The PDK used here is IHP SG13G2 with a modified .lib file: the timing, capacitance and power values were changed, while the .lef, .gds and wire RC files are unchanged. All results below are for the modified .lib, and differ from what the original PDK gives.

===== src/rtl/xbar_alloc.sv =====
// Crossbar request allocator: per-output round-robin arbitration that holds an output for a whole packet.
// grant/req are combinational from state and inputs; bad_dest is a registered per-input pulse.
module xbar_alloc #(
    parameter int XbarOutputs = 4,
    parameter int XbarInputs  = 4,
    parameter int DestWidth   = 2
) (
    input  logic                              clk,
    input  logic                              reset,
    input  logic [XbarInputs-1:0]             in_valid,
    input  logic [XbarInputs*DestWidth-1:0]   in_dest,
    input  logic [XbarInputs-1:0]             in_last,
    output logic [XbarInputs-1:0]             grant,
    output logic [XbarOutputs*XbarInputs-1:0] req,
    output logic [XbarInputs-1:0]             bad_dest
);
    localparam int IW = (XbarInputs > 1) ? $clog2(XbarInputs) : 1;
    localparam logic [DestWidth:0] OUT_LIM = (DestWidth+1)'(XbarOutputs);
    localparam logic [IW:0]        IN_CNT  = (IW+1)'(XbarInputs);
    localparam logic [0:0]         ST_FREE = 1'b0;
    localparam logic [0:0]         ST_BUSY = 1'b1;

    logic [XbarOutputs-1:0] state_q, state_d;
    logic [IW-1:0]          owner_q [XbarOutputs];
    logic [IW-1:0]          owner_d [XbarOutputs];
    logic [IW-1:0]          ptr_q   [XbarOutputs];
    logic [IW-1:0]          ptr_d   [XbarOutputs];
    logic [XbarInputs-1:0]  bad_dest_q, bad_dest_d;

    logic [XbarOutputs-1:0] want    [XbarInputs];
    logic [XbarOutputs-1:0] win_vld;
    logic [IW-1:0]          win_idx [XbarOutputs];
    logic [IW:0]            scan_sum;
    logic [IW-1:0]          scan_idx;

    function automatic logic [IW-1:0] rr_next(input logic [IW-1:0] x);
        if (int'(x) == XbarInputs - 1) begin
            return '0;
        end
        return x + IW'(1);
    endfunction

    // Decode each input into a one-hot output request, or flag an out-of-range destination.
    always_comb begin
        for (int i = 0; i < XbarInputs; i++) begin
            want[i]       = '0;
            bad_dest_d[i] = 1'b0;
            if (in_valid[i]) begin
                if ({1'b0, in_dest[i*DestWidth +: DestWidth]} >= OUT_LIM) begin
                    bad_dest_d[i] = 1'b1;
                end else begin
                    for (int j = 0; j < XbarOutputs; j++) begin
                        if (in_dest[i*DestWidth +: DestWidth] == DestWidth'(j)) begin
                            want[i][j] = 1'b1;
                        end
                    end
                end
            end
        end
    end

    // A locked output only listens to its owner; a free one scans from its pointer.
    always_comb begin
        win_vld  = '0;
        win_idx  = '{default: '0};
        scan_sum = '0;
        scan_idx = '0;
        for (int j = 0; j < XbarOutputs; j++) begin
            if (state_q[j] == ST_BUSY) begin
                if (want[owner_q[j]][j]) begin
                    win_vld[j] = 1'b1;
                    win_idx[j] = owner_q[j];
                end
            end else begin
                for (int k = 0; k < XbarInputs; k++) begin
                    scan_sum = {1'b0, ptr_q[j]} + (IW+1)'(k);
                    if (scan_sum >= IN_CNT) begin
                        scan_sum = scan_sum - IN_CNT;
                    end
                    scan_idx = scan_sum[IW-1:0];
                    if (!win_vld[j] && want[scan_idx][j]) begin
                        win_vld[j] = 1'b1;
                        win_idx[j] = scan_idx;
                    end
                end
            end
        end
    end

    always_comb begin
        grant = '0;
        for (int j = 0; j < XbarOutputs; j++) begin
            if (win_vld[j] && !reset) begin
                grant[win_idx[j]] = 1'b1;
            end
        end
        req = '0;
        for (int i = 0; i < XbarInputs; i++) begin
            for (int j = 0; j < XbarOutputs; j++) begin
                req[i*XbarOutputs + j] = grant[i] && want[i][j];
            end
        end
    end

    always_comb begin
        state_d = state_q;
        owner_d = owner_q;
        ptr_d   = ptr_q;
        for (int j = 0; j < XbarOutputs; j++) begin
            if (win_vld[j]) begin
                if (in_last[win_idx[j]]) begin
                    state_d[j] = ST_FREE;
                    ptr_d[j]   = rr_next(win_idx[j]);
                end else begin
                    state_d[j] = ST_BUSY;
                    owner_d[j] = win_idx[j];
                end
            end
        end
    end

    always_ff @(posedge clk) begin
        if (reset) begin
            state_q    <= '0;
            owner_q    <= '{default: '0};
            ptr_q      <= '{default: '0};
            bad_dest_q <= '0;
        end else begin
            state_q    <= state_d;
            owner_q    <= owner_d;
            ptr_q      <= ptr_d;
            bad_dest_q <= bad_dest_d;
        end
    end

    assign bad_dest = bad_dest_q;

endmodule

===== config.mk =====
export PLATFORM = ihp-sg13g2
export DESIGN_NAME = xbar_alloc
export DESIGN_NICKNAME = d
export VERILOG_FILES = /design/src/rtl/xbar_alloc.sv
export SDC_FILE = /design/constraint.sdc
export NUM_CORES = 1
export LEC_CHECK = 0
export BUFFER_PORTS_ARGS = -buffer_cell sg13g2_buf_2
export CORE_MARGIN = 22
export CORE_UTILIZATION = 25
export CTS_BUF_LIST = sg13g2_buf_4 sg13g2_buf_8
export DETAILED_ROUTE_END_ITERATION = 16
export GPL_TIMING_DRIVEN = 1
export LIB_FILES = /design/modified/sg13g2_stdcell_typ_1p20V_25C.lib
export PLACE_DENSITY_LB_ADDON = 0.15
export RECOVER_POWER = 25
export SLEW_MARGIN = 30
export SYNTH_ARGS = -nofsm -noshare
export SYNTH_HDL_FRONTEND = slang
export SYNTH_SLANG_ARGS = --single-unit

===== constraint.sdc =====
create_clock -name clk -period 3.4 [get_ports clk]
set_clock_uncertainty 0.1 [all_clocks]
set_input_delay 0.17 -clock clk [delete_from_list [all_inputs] [get_ports clk]]
set_output_delay 0.17 -clock clk [all_outputs]
set_load 0.03 [all_outputs]

===== ihp-sg13g2_excerpts/config.mk =====
# Some lines of ihp-sg13g2/config.mk
# The design's config.mk overrides what is set with ?=.
export DONT_USE_CELLS += \
sg13g2_lgcp_1 \
sg13g2_sighold \
sg13g2_slgcp_1 \
sg13g2_dfrbp_2
export MIN_ROUTING_LAYER    ?= Metal2
export MAX_ROUTING_LAYER    ?= Metal5

===== ihp-sg13g2_excerpts/tech.lef =====
# Some lines of ihp-sg13g2/lef/sg13g2_tech.lef
LAYER Metal2
  TYPE ROUTING ;
  DIRECTION VERTICAL ;
  PITCH 0.48 ;
  WIDTH 0.20 ;
END Metal2
LAYER Metal3
  TYPE ROUTING ;
  DIRECTION HORIZONTAL ;
  PITCH 0.42 ;
  WIDTH 0.20 ;
END Metal3
LAYER Metal4
  TYPE ROUTING ;
  DIRECTION VERTICAL ;
  PITCH 0.48 ;
  WIDTH 0.20 ;
END Metal4
LAYER Metal5
  TYPE ROUTING ;
  DIRECTION HORIZONTAL ;
  PITCH 0.42 ;
  WIDTH 0.20 ;
END Metal5
# Some lines of ihp-sg13g2/lef/sg13g2_stdcell.lef
SITE CoreSite
  CLASS CORE ;
  SIZE 0.48 BY 3.78 ;
END CoreSite

===== ihp-sg13g2_excerpts/setRC.tcl =====
# Some lines of ihp-sg13g2/setRC.tcl
# kohm/um and pF/um, for estimates until the routed wires are extracted.
set_layer_rc -layer Metal2 -resistance 2.53519E-03 -capacitance 1.69121E-04
set_layer_rc -layer Metal3 -resistance 1.54329E-03 -capacitance 1.82832E-04
set_layer_rc -layer Metal4 -resistance 6.31424E-04 -capacitance 1.66454E-04
set_layer_rc -layer Metal5 -resistance 6.84051E-04 -capacitance 8.57431E-05
set_wire_rc -signal -resistance 2.07259E-03 -capacitance 1.73072E-04
set_wire_rc -clock -resistance 2.48603E-03 -capacitance 1.44812E-04

===== ihp-sg13g2_excerpts/modified/cells.lib =====
/* Modified .lib (not the original IHP SG13G2 values) */
/* An excerpt, not the whole library; the values are the modified ones that the flow read. It holds,
   for a selection of cell families, the type with the most total area after synthesis of the first
   run. Some cells of the worst setup path after layout of the first run are included. Some of that
   path's arcs have their delay table, with only the index points near the path's slews and loads.
   The other tables are samples, cut to their first index points. Everything else is left out. */
/* /design/modified/sg13g2_stdcell_typ_1p20V_25C.lib (modified) */
library (sg13g2_stdcell_typ_1p20V_25C) {
  delay_model : table_lookup;
  capacitive_load_unit (1,pf);
  leakage_power_unit : "1pW";
  time_unit : "1ns";
  voltage_unit : "1V";
  nom_voltage : 1.2;
  power_lut_template (POWER_7x7ds1) {
    variable_1 : input_transition_time;
    variable_2 : total_output_net_capacitance;
  }
  lu_table_template (TIMING_DELAY_7x7ds1) {
    variable_1 : input_net_transition;
    variable_2 : total_output_net_capacitance;
  }
  power_lut_template (passive_POWER_7x1ds1) {
    variable_1 : input_transition_time;
  }
  cell (sg13g2_a21oi_1) {
    area : 9.072;
    cell_leakage_power : 78.9891;
    pin (Y) {
      direction : "output";
      function : "!((A1*A2)+B1)";
      timing () {
        related_pin : "A1";
        timing_sense : negative_unate;
        timing_type : combinational;
        cell_fall (TIMING_DELAY_7x7ds1) {
          index_1 ("0.0966, 0.174");
          index_2 ("0.0234, 0.039");
          values ( \
            "0.204493, 0.279434", \
            "0.247354, 0.326463" \
          );
        }
      }
    }
    pin (A1) {
      direction : "input";
      capacitance : 0.00277281;
    }
    pin (A2) {
      direction : "input";
      capacitance : 0.00280553;
    }
    pin (B1) {
      direction : "input";
      capacitance : 0.00264803;
    }
  }
  cell (sg13g2_and2_1) {
    area : 9.072;
    cell_leakage_power : 85.3182;
    pin (X) {
      direction : "output";
      function : "(A*B)";
      timing () {
        related_pin : "A";
        timing_sense : positive_unate;
        timing_type : combinational;
        cell_rise (TIMING_DELAY_7x7ds1) {
          index_1 ("0.0186, 0.0966, 0.174");
          index_2 ("0.001, 0.0234");
          values ( \
            "0.0570158, 0.116171", \
            "0.084699, 0.144691", \
            "0.102865, 0.163568" \
          );
        }
      }
    }
    pin (A) {
      direction : "input";
      capacitance : 0.00254256;
    }
    pin (B) {
      direction : "input";
      capacitance : 0.00253612;
    }
  }
  cell (sg13g2_buf_1) {
    area : 7.2576;
    cell_leakage_power : 58.468;
    pin (X) {
      direction : "output";
      function : "A";
      timing () {
        related_pin : "A";
        timing_sense : positive_unate;
        timing_type : combinational;
        cell_fall (TIMING_DELAY_7x7ds1) {
          index_1 ("0.0186, 0.0966, 0.174");
          index_2 ("0.0234, 0.039, 0.0648");
          values ( \
            "0.115443, 0.152768, 0.21418", \
            "0.152086, 0.189481, 0.250942", \
            "0.174906, 0.212419, 0.274043" \
          );
        }
      }
    }
    pin (A) {
      direction : "input";
      capacitance : 0.00215022;
    }
  }
  cell (sg13g2_dfrbpq_1) {
    area : 48.9888;
    cell_leakage_power : 290.994;
    pin (Q) {
      direction : "output";
      function : "IQ";
      timing () {
        related_pin : "CLK";
        timing_sense : non_unate;
        timing_type : rising_edge;
        cell_rise (TIMING_DELAY_7x7ds1) {
          index_1 ("0.0186, 0.0966, 0.174");
          index_2 ("0.001, 0.0234, 0.039");
          values ( \
            "0.142244, 0.201616, 0.241034", \
            "0.176434, 0.236329, 0.275852", \
            "0.199792, 0.259578, 0.299091" \
          );
        }
      }
    }
    pin (CLK) {
      direction : "input";
      capacitance : 0.00227114;
      internal_power () {
        rise_power (passive_POWER_7x1ds1) {
          index_1 ("0.0186, 0.0966, 0.174");
          values ( \
            "0.00983165, 0.00948784, 0.00951134" \
          );
        }
      }
    }
    pin (D) {
      direction : "input";
      capacitance : 0.00116409;
    }
    pin (RESET_B) {
      direction : "input";
      capacitance : 0.00417106;
    }
    ff (IQ,IQN) {
      clear : "RESET_B'";
      clocked_on : "CLK";
      next_state : "D";
    }
  }
  cell (sg13g2_inv_1) {
    area : 5.4432;
    cell_leakage_power : 57.9629;
    pin (Y) {
      direction : "output";
      function : "!(A)";
      timing () {
        related_pin : "A";
        timing_sense : negative_unate;
        timing_type : combinational;
        cell_rise (TIMING_DELAY_7x7ds1) {
          index_1 ("0.0186, 0.0966, 0.174");
          index_2 ("0.001, 0.0234");
          values ( \
            "0.0193308, 0.0798031", \
            "0.0374434, 0.119736", \
            "0.0464917, 0.151368" \
          );
        }
      }
    }
    pin (A) {
      direction : "input";
      capacitance : 0.00312552;
    }
  }
  cell (sg13g2_mux2_1) {
    area : 18.144;
    cell_leakage_power : 140.413;
    pin (X) {
      direction : "output";
      function : "(!S*A0)+(S*A1)";
      timing () {
        related_pin : "A1";
        timing_sense : positive_unate;
        timing_type : combinational;
        cell_fall (TIMING_DELAY_7x7ds1) {
          index_1 ("0.3294, 0.6408, 1.263");
          index_2 ("0.001, 0.0234");
          values ( \
            "0.179118, 0.258204", \
            "0.22709, 0.316079", \
            "0.29149, 0.395361" \
          );
        }
      }
      internal_power () {
        related_pin : "S";
        rise_power (POWER_7x7ds1) {
          index_1 ("0.0186, 0.0966, 0.174");
          index_2 ("0.001, 0.0234");
          values ( \
            "0.00807833, 0.00841706", \
            "0.00799703, 0.00831859", \
            "0.00796926, 0.00822781" \
          );
        }
      }
    }
    pin (A0) {
      direction : "input";
      capacitance : 0.00278055;
    }
    pin (A1) {
      direction : "input";
      capacitance : 0.00288461;
    }
    pin (S) {
      direction : "input";
      capacitance : 0.00505031;
    }
  }
  cell (sg13g2_nand3_1) {
    area : 9.072;
    cell_leakage_power : 77.5945;
    pin (Y) {
      direction : "output";
      function : "!(A*B*C)";
    }
    pin (A) {
      direction : "input";
      capacitance : 0.00230382;
    }
    pin (B) {
      direction : "input";
      capacitance : 0.00240759;
    }
    pin (C) {
      direction : "input";
      capacitance : 0.00238334;
    }
  }
  cell (sg13g2_nand3b_1) {
    area : 12.7008;
    pin (Y) {
      direction : "output";
      function : "!(!A_N*B*C)";
      timing () {
        related_pin : "A_N";
        timing_sense : positive_unate;
        timing_type : combinational;
        cell_fall (TIMING_DELAY_7x7ds1) {
          index_1 ("0.0186, 0.0966");
          index_2 ("0.0234, 0.039, 0.0648");
          values ( \
            "0.273993, 0.393444, 0.590723", \
            "0.314415, 0.434208, 0.631822" \
          );
        }
      }
    }
    pin (A_N) {
      direction : "input";
      capacitance : 0.00177805;
    }
    pin (B) {
      direction : "input";
      capacitance : 0.00237847;
    }
    pin (C) {
      direction : "input";
      capacitance : 0.00239187;
    }
  }
  cell (sg13g2_nor2_1) {
    area : 7.2576;
    cell_leakage_power : 52.2418;
    pin (Y) {
      direction : "output";
      function : "!(A+B)";
      timing () {
        related_pin : "B";
        timing_sense : negative_unate;
        timing_type : combinational;
        cell_rise (TIMING_DELAY_7x7ds1) {
          index_1 ("0.0186, 0.0966, 0.174");
          index_2 ("0.001, 0.0234");
          values ( \
            "0.036507, 0.172921", \
            "0.0600678, 0.209284", \
            "0.0727944, 0.243542" \
          );
        }
      }
    }
    pin (A) {
      direction : "input";
      capacitance : 0.00319271;
    }
    pin (B) {
      direction : "input";
      capacitance : 0.00306501;
    }
  }
  cell (sg13g2_o21ai_1) {
    area : 9.072;
    cell_leakage_power : 129.173;
    pin (Y) {
      direction : "output";
      function : "!((A1+A2)*B1)";
      timing () {
        related_pin : "A2";
        timing_sense : negative_unate;
        timing_type : combinational;
        cell_rise (TIMING_DELAY_7x7ds1) {
          index_1 ("0.0186, 0.0966");
          index_2 ("0.001, 0.0234");
          values ( \
            "0.0666715, 0.246655", \
            "0.100203, 0.287271" \
          );
        }
      }
      internal_power () {
        related_pin : "B1";
        rise_power (POWER_7x7ds1) {
          index_1 ("0.0186, 0.0966");
          index_2 ("0.001, 0.0234, 0.039");
          values ( \
            "0.00105295, 0.00137225, 0.00136751", \
            "0.00095759, 0.0012255, 0.00124973" \
          );
        }
      }
    }
    pin (A1) {
      direction : "input";
      capacitance : 0.00293325;
    }
    pin (A2) {
      direction : "input";
      capacitance : 0.00290632;
    }
    pin (B1) {
      direction : "input";
      capacitance : 0.00279238;
    }
  }
  cell (sg13g2_or4_1) {
    area : 14.5152;
    cell_leakage_power : 131.556;
    pin (X) {
      direction : "output";
      function : "(A+B+C+D)";
      timing () {
        related_pin : "D";
        timing_sense : positive_unate;
        timing_type : combinational;
        cell_rise (TIMING_DELAY_7x7ds1) {
          index_1 ("0.0966, 0.174");
          index_2 ("0.001, 0.0234, 0.039");
          values ( \
            "0.0765818, 0.131126, 0.166477", \
            "0.0955233, 0.151213, 0.186482" \
          );
        }
      }
    }
    pin (A) {
      direction : "input";
      capacitance : 0.00238082;
    }
    pin (B) {
      direction : "input";
      capacitance : 0.00229738;
    }
    pin (C) {
      direction : "input";
      capacitance : 0.00226724;
    }
    pin (D) {
      direction : "input";
      capacitance : 0.00219171;
    }
  }
  cell (sg13g2_tiehi) {
    area : 7.2576;
    cell_leakage_power : 60.3887;
    pin (L_HI) {
      direction : "output";
      function : "1";
    }
  }
  cell (sg13g2_xnor2_1) {
    area : 14.5152;
    cell_leakage_power : 149.971;
    pin (Y) {
      direction : "output";
      function : "!(A^B)";
      timing () {
        related_pin : "A";
        timing_sense : non_unate;
        timing_type : combinational;
        cell_rise (TIMING_DELAY_7x7ds1) {
          index_1 ("0.0186, 0.0966, 0.174");
          index_2 ("0.001, 0.0234");
          values ( \
            "0.0750666, 0.257253", \
            "0.113074, 0.301645", \
            "0.136685, 0.339986" \
          );
        }
      }
    }
    pin (A) {
      direction : "input";
      capacitance : 0.00550935;
    }
    pin (B) {
      direction : "input";
      capacitance : 0.00498654;
    }
  }
}

(results with the modified .lib)
# Use of the excerpt's cells after synthesis of the first run
# synth_cells_by_type
cell,count,area_um2
dfrbpq_1,20,979.8
mux2_1,25,453.6
o21ai_1,27,244.9
a21oi_1,22,199.6
nor2_1,27,196.0
and2_1,19,172.4
nand3_1,14,127.0
nand3b_1,10,127.0
buf_1,15,108.9
or4_1,7,101.6
inv_1,18,98.0
xnor2_1,2,29.0
tiehi,1,7.3
other types (21),125,1400.6
total,332,4245.5

# Cell delays on the worst setup path of the routed design of the first run
# With extracted wires. A load is pins plus wire; the timer also models wire resistance, so a delay can differ from the table's value at that load.
# layout_path_start
path_kind,input port to output port
port_arrival_ns,0.1700
# layout_arcs
cell,arc,edges,wire_delay_in_ns,in_slew_ns,fanout,load_cap_pF,arc_delay_ns,t_out_ns
buf_1,A->X,fall->fall,0.0001,0.0001,7,0.0266,0.1142,0.2843
nand3b_1,A_N->Y,fall->fall,0.0001,0.0943,6,0.0301,0.3645,0.6489
mux2_1,A1->X,fall->fall,0.0008,0.3405,1,0.0041,0.1918,0.8415
o21ai_1,A2->Y,fall->rise,0.0000,0.0489,2,0.0068,0.1273,0.9688
a21oi_1,A1->Y,rise->fall,0.0000,0.1180,8,0.0337,0.2662,1.2350
or2_1,B->X,fall->fall,0.0007,0.2439,4,0.0166,0.1645,1.4002
nand2b_1,A_N->Y,fall->fall,0.0002,0.0585,2,0.0072,0.1351,1.5355
nor2_1,B->Y,fall->rise,0.0000,0.1242,2,0.0101,0.1280,1.6636
or4_1,D->X,rise->rise,0.0001,0.1155,1,0.0034,0.0872,1.7509
buf_2,A->X,rise->rise,0.0000,0.0278,1,0.0332,0.1173,1.8682
# layout_capture
arrival_time_ns,1.8687
t_required_ns,3.1300
slack_ns,1.2613

(results with the modified .lib)
==> run metrics, run 1 <==
outcome=completed; Post-Place Setup Slack=1.14 ns; RSZ-0062 raised after global routing=no; top post-synthesis cells by area=dfrbpq_1 23%, mux2_1 11%, o21ai_1 5.8%; min-delay worst type=input port to register; Detailed Routing Iterations Pass 1=4; DP Wirelength=8670 um; Metal3 WL=4840 um; CP max stage delay=0.36 ns; Cell Area, Synth=4250 sq um; worst reg-to-reg setup slack=1.47 ns; Max Slew Vio Count=0; H-tree Lvls=2; worst flop-to-flop path endpoint=ptr_q[4]; die height=174 um; initial DRC count=73; critical path class=input port to output pin; worst hold slack=0.0812 ns; Rows=34; max-fanout violation count=0; Hold Path End=ptr_q[3]; port buffer count=37; initial antenna violation count=0; LEAKAGE=763 nW; GRT overflow=0; post-cts sizing count=0; Critical Path AT=1.87 ns; Main synth FF type=dfrbpq_1; CTS tree=done; Setup WS post-layout=1.26 ns; first-pass GRT wire length=16400 um; setup tns final=0 ns; placed cell areas=4630 sq um; vias in the first global route=2533; Final setup violation count=0; global placement routability congestion=0.557; sequential-to-total area share from yosys stat=23.1%; Required @ worst endpoint=3.13 ns; wl on Metal2=5390 um; Critical Path Source Type=input port; Yosys reg bits=20; worst r2r src=ptr_q[5]; Routed wire per std cell=26.8 um; slowest cell on the critical path=nand3b_1; Syn Inst Count=332; CTS Root Cell=buf_4; # DRC=0; Final Net Count=408; Starting Density=25.4%; Boundary Pins=42; total die area=30400 sq um; Vias=2461; Pwr Total=0.000731 W; VDD IR max=0.00131 V; worst r2r path cells=9; Worst Setup End Kind=output pin; max frequency=0.468 GHz; final WL=10400 um; Die W=174 um; Clock Latency Late Sink=0.21 ns; pin count of the biggest net entering global routing=9; fin area=4700 sq um; Mean Syn Cell Area=12.8 sq um; fillers=1224; postcts setup bufs=0; Num CTS Buffers=5; Rel. slew slack=80.3%; worst-path maximum fanout=8; DR WL Metal4=113 um; Antenna Nets Post-Route=0; core region area=16700 sq um; Slew @ Worst Pin=0.495 ns; Well Taps=0; Fin. Hold Viols=0; PwrDens=156 nW/um^2; Yosys top cell area share=23.1%; Yosys top cell by area=dfrbpq_1; total track usage=4.70%; P&R area growth vs syn=10.7%; crit path cell chain=buf_1 > nand3b_1 > mux2_1 > o21ai_1 > a21oi_1 > or2_1 > nand2b_1 > nor2_1 > or4_1 > buf_2; vias per inst=6.34; clock sinks=20; # hold bufs at CTS=0; final period utilization=62.9%; # diodes=0; hold path startpoint=reset; Tmin final=2.14 ns; Post-synth top cells=27 x nor2_1, 27 x o21ai_1, 25 x mux2_1, 22 x a21oi_1, 20 x dfrbpq_1; Worst Hold Path Cells=2; Reg clk slew, reported paths=0.04 ns; Netlist cell types=34; layout cell share with drive strength beyond 1=12.1%; yosys warns=1; Max Cap Viol=0; clock buffer depth=2
-- power by group --
group | total (W) | switching [W] | internal, W
registers | 0.000356 | 0.0000308 | 0.000326
logic | 0.000272 | 0.000163 | 0.000109
clock network | 0.000103 | 0.0000531 | 0.0000486
-- registers in the layout, summed over array words and instances (netlist names) --
| register | count |
|---|---|
| ptr_q | 8 |
| owner_q | 8 |
| state_q | 4 |
-- final cells by class --
cell class | instances | area [sq um] | area share, %
Timing Repair Buffer | 50 | 425 | 9.03
Inverter | 18 | 98.0 | 2.08
Clock buffer | 5 | 72.6 | 1.54
Sequential cell | 20 | 980 | 20.8
Tie cell | 24 | 174 | 3.71
Multi-Input combinational cell | 271 | 2950 | 62.8
-- layer usage --
| layer | vias to the layer above | GRT usage, % | part of all wire, % |
|---|---|---|---|
| Metal1 | 1285 | - | - |
| Metal4 | 2 | 0 | 1.1 |
| Metal5 | - | 0 | 0.68 |
| Metal3 | 33 | 7.81 | 46 |
| Metal2 | 1141 | 11.4 | 52 |
-- metrics by stage --
stage	util (%)	instances
floorplan	-	354
global placement	27.7	383
detailed placement	27.7	383
CTS	28.1	388
global route	28.1	388
finish	28.1	388
-- layout by cell type, fill, tap and decap left out, types with 15 or more instances in the layout --
cell type	n
tiehi	20
o21ai_1	27
and2_1	19
dfrbpq_1	20
a21oi_1	22
nor2b_1	15
buf_2	34
inv_1	18
nor2_1	27
buf_1	16
nor3_1	16
mux2_1	25
-- critical path: cells and delay by family --
| kind | cells | cell delay [ns] |
|---|---|---|
| buf+inv | 2 | 0.23 |
| mux | 1 | 0.19 |
| compound gates | 2 | 0.40 |
| simple gates | 5 | 0.88 |
-- worst max-delay path by stage --
stage	from	endpoint
floorplan	in_dest[1]	grant[1]
global placement	in_dest[4]	ptr_q[4]
detailed placement	in_dest[4]	ptr_q[5]
CTS	in_dest[4]	grant[1]
global route	in_dest[0]	grant[1]
finish	in_dest[0]	grant[1]
-- cells by family after synthesis --
logic type / Yosys count / synth area share [%]
AND/OR/NAND/NOR: 171 / 38.5
AO/OA/AOI/OAI: 67 / 16.0
buffers and inverters: 39 / 7.09
multiplexers: 31 / 14.4
flip-flops: 20 / 23.1
XOR/XNOR: 2 / 0.684
other: 2 / 0.342
Note: power is estimated with default switching activity, not from simulation.
==> inputs of run 2 (changes only) <==
- ABC_AREA: default -> 1
- clock period: 3.4 -> 1.9 ns (I/O delays scaled with it)
(results with the modified .lib)
==> run 2 against run 1 <==
  * Clock power grew to 2.8 times the previous value
  * Setup slack got worse by 1.2 ns
  * Utilization increased by 6.8 points
  * Via count increased by 31%
  * First-iteration DRC count up 64%
  * Sequential share of layout area down 5.9 points
  * Hold slack better by 0.073 ns
==> run metrics, run 2 <==
commonest cells after routing, fill and taps aside=82 x buf_1, 72 x nor2_1, 53 x nor2_2; # DRC=0; top post-synthesis cells by area=dfrbpq_1 20%, nor2_1 14%, nor3_1 10%; CTS tree=done; Yosys top cell area share=20.0%; initial DRC count=120; worst-path maximum fanout=5; pin count of the biggest net entering global routing=9; post-synthesis compound-gate area fraction=5.66%; vias per inst=5.22; Vias=3213; Clock Latency Late Sink=0.15 ns; Starting Density=25.8%; worst r2r src=ptr_q[4]; P&R area growth vs syn=35.3%; Rel. slew slack=90.3%; Fin. Hold Viols=0; H-tree Lvls=2; clock sinks=20; # hold bufs at CTS=0; Cell Area, Synth=4900 sq um; Required @ worst endpoint=1.70 ns; Syn Inst Count=459; CTS Root Cell=buf_8; most frequent cell after synthesis=nor2_1; multiplexer area fraction after synthesis=0.740%; # diodes=0; Max Slew Vio Count=0; Reg clk slew, reported paths=0.03 ns; vias in the first global route=3112; DP Wirelength=10400 um; Slew @ Worst Pin=0.244 ns; port buffer count=37; PwrDens=644 nW/um^2; LEAKAGE=791 nW; max frequency=0.531 GHz; Die W=184 um; total die area=33900 sq um; GRT overflow=0; min-delay worst type=input port to register; Num CTS Buffers=5; placed cell count=571; Max Cap Viol=0; layout cell share with drive strength beyond 1=36.1%; Main synth FF type=dfrbpq_1; fillers=1345; Rows=36; Yosys top cell by area=dfrbpq_1; Worst Setup End Kind=output pin; Routed wire per std cell=20.4 um; RSZ-0062 raised after global routing=yes; xor/xnor share of the synthesized area=2.37%; Final Net Count=635; hold path startpoint=reset; VDD IR max=0.0162 V; Tmin final=1.88 ns; placed cell areas=5710 sq um; Worst Setup SP=ptr_q[4]; Critical Path AT=1.69 ns; fin area=6640 sq um; Yosys reg bits=20; Critical Path Source Type=register; clock buffer depth=2; final period utilization=99.1%; max-fanout violation count=0; Post-synth top cells=95 x nor2_1, 56 x nor3_1, 51 x inv_1, 51 x nand2_1, 30 x nor2_2; Well Taps=0; Final Util=34.9%; first-pass GRT wire length=18800 um; sequential-to-total area share from yosys stat=20.0%; critical path class=register to output pin; Boundary Pins=42; Post-Layout Cell Count=615; yosys warns=1; final WL=12600 um; main combinational cell family by area after synthesis=simple AND/OR/NAND/NOR gates; Final setup violation count=0; core region area=19000 sq um; Mean Syn Cell Area=10.7 sq um; initial antenna violation count=0; most common cell after layout, fill and taps aside=buf_1; Simple-Gate Fraction of Synth Area=59.0%; Detailed Routing Iterations Pass 1=4; die height=184 um; biggest regs=owner_q: 8 flops, ptr_q: 8 flops, state_q: 4 flops; total track usage=4.80%; outcome=completed; global placement routability congestion=0.504; Antenna Nets Post-Route=0; Netlist cell types=32
## run 2: metrics by stage
| step | hold WS, ns | setup TNS (ns) | power (W) | setup slack (ns) |
|---|---|---|---|---|
| 2_1_floorplan | 0.141 | 0 | 0.00263 | 0.0897 |
| 3_3_place_gp | 0.187 | -0.0601 | 0.00330 | -0.0407 |
| 3_5_place_dp | 0.190 | -0.0281 | 0.00331 | -0.0234 |
| 4_1_cts | 0.146 | -0.288 | 0.00369 | -0.0786 |
| 5_1_grt | 0.185 | -1.34 | 0.00463 | -0.0924 |
| 6_report | 0.154 | 0 | 0.00427 | 0.0178 |
## run 2: cell families after synthesis
group | after synthesis
AOI/OAI and AO/OA | 30
xor gates and xnor gates | 8
DFF | 20
buffers and inverters | 77
and+or+nand+nor | 320
other | 2
muxes | 2
## run 2: final cells by class
cell class | instances | area, sq um | share of cell area [%]
repair buffers | 142 | 1270 | 19.1
multi-input cells | 360 | 3690 | 55.5
clock buffers | 5 | 118 | 1.78
inverters | 64 | 401 | 6.04
tie cells | 24 | 174 | 2.63
flip-flops and latches | 20 | 989 | 14.9
## run 2: repair_timing
action | CTS | global route
pin swaps | 3 | 42
endpoints found under the setup margin | 17 | 40
endpoints found under the hold margin | 0 | 0
gates cloned | 0 | 0
setup buffers | 2 | 37
gates resized for setup | 16 | 83
## run 2: report_power, final
group | internal [W] | switching [W]
combinational | 0.00116 | 0.00197
sequential | 0.000733 | 0.000123
clock | 0.000174 | 0.000113
## run 2: critical path, cell delays in order, from the launching register on
cell and delay [ns]:
dfrbpq_2 0.20, xor2_1 0.25, nor2b_2 0.18, buf_1 0.08, nor2_1 0.03, o21ai_1 0.13
nor3_2 0.06, nor2_2 0.13, inv_2 0.07, nand2_2 0.07, nor2_2 0.06, or4_1 0.17
buf_4 0.11
## run 2: metal layers
layer	up-vias	wire, um	part of all wire [%]	global-route usage (%)
Metal3	42	5620	45	7.94
Metal1	1766	-	-	-
Metal5	-	0	0	0
Metal2	1405	6680	53	11.6
Metal4	0	270	2.1	0
## run 2: path summary, 6_finish.rpt
path	to	slack [ns]	cells after the start
max reg2reg	ptr_q[5]	0.05	14
min	ptr_q[2]	0.15	4
min reg2reg	owner_q[7]	0.19	2
max	grant[1]	0.02	12
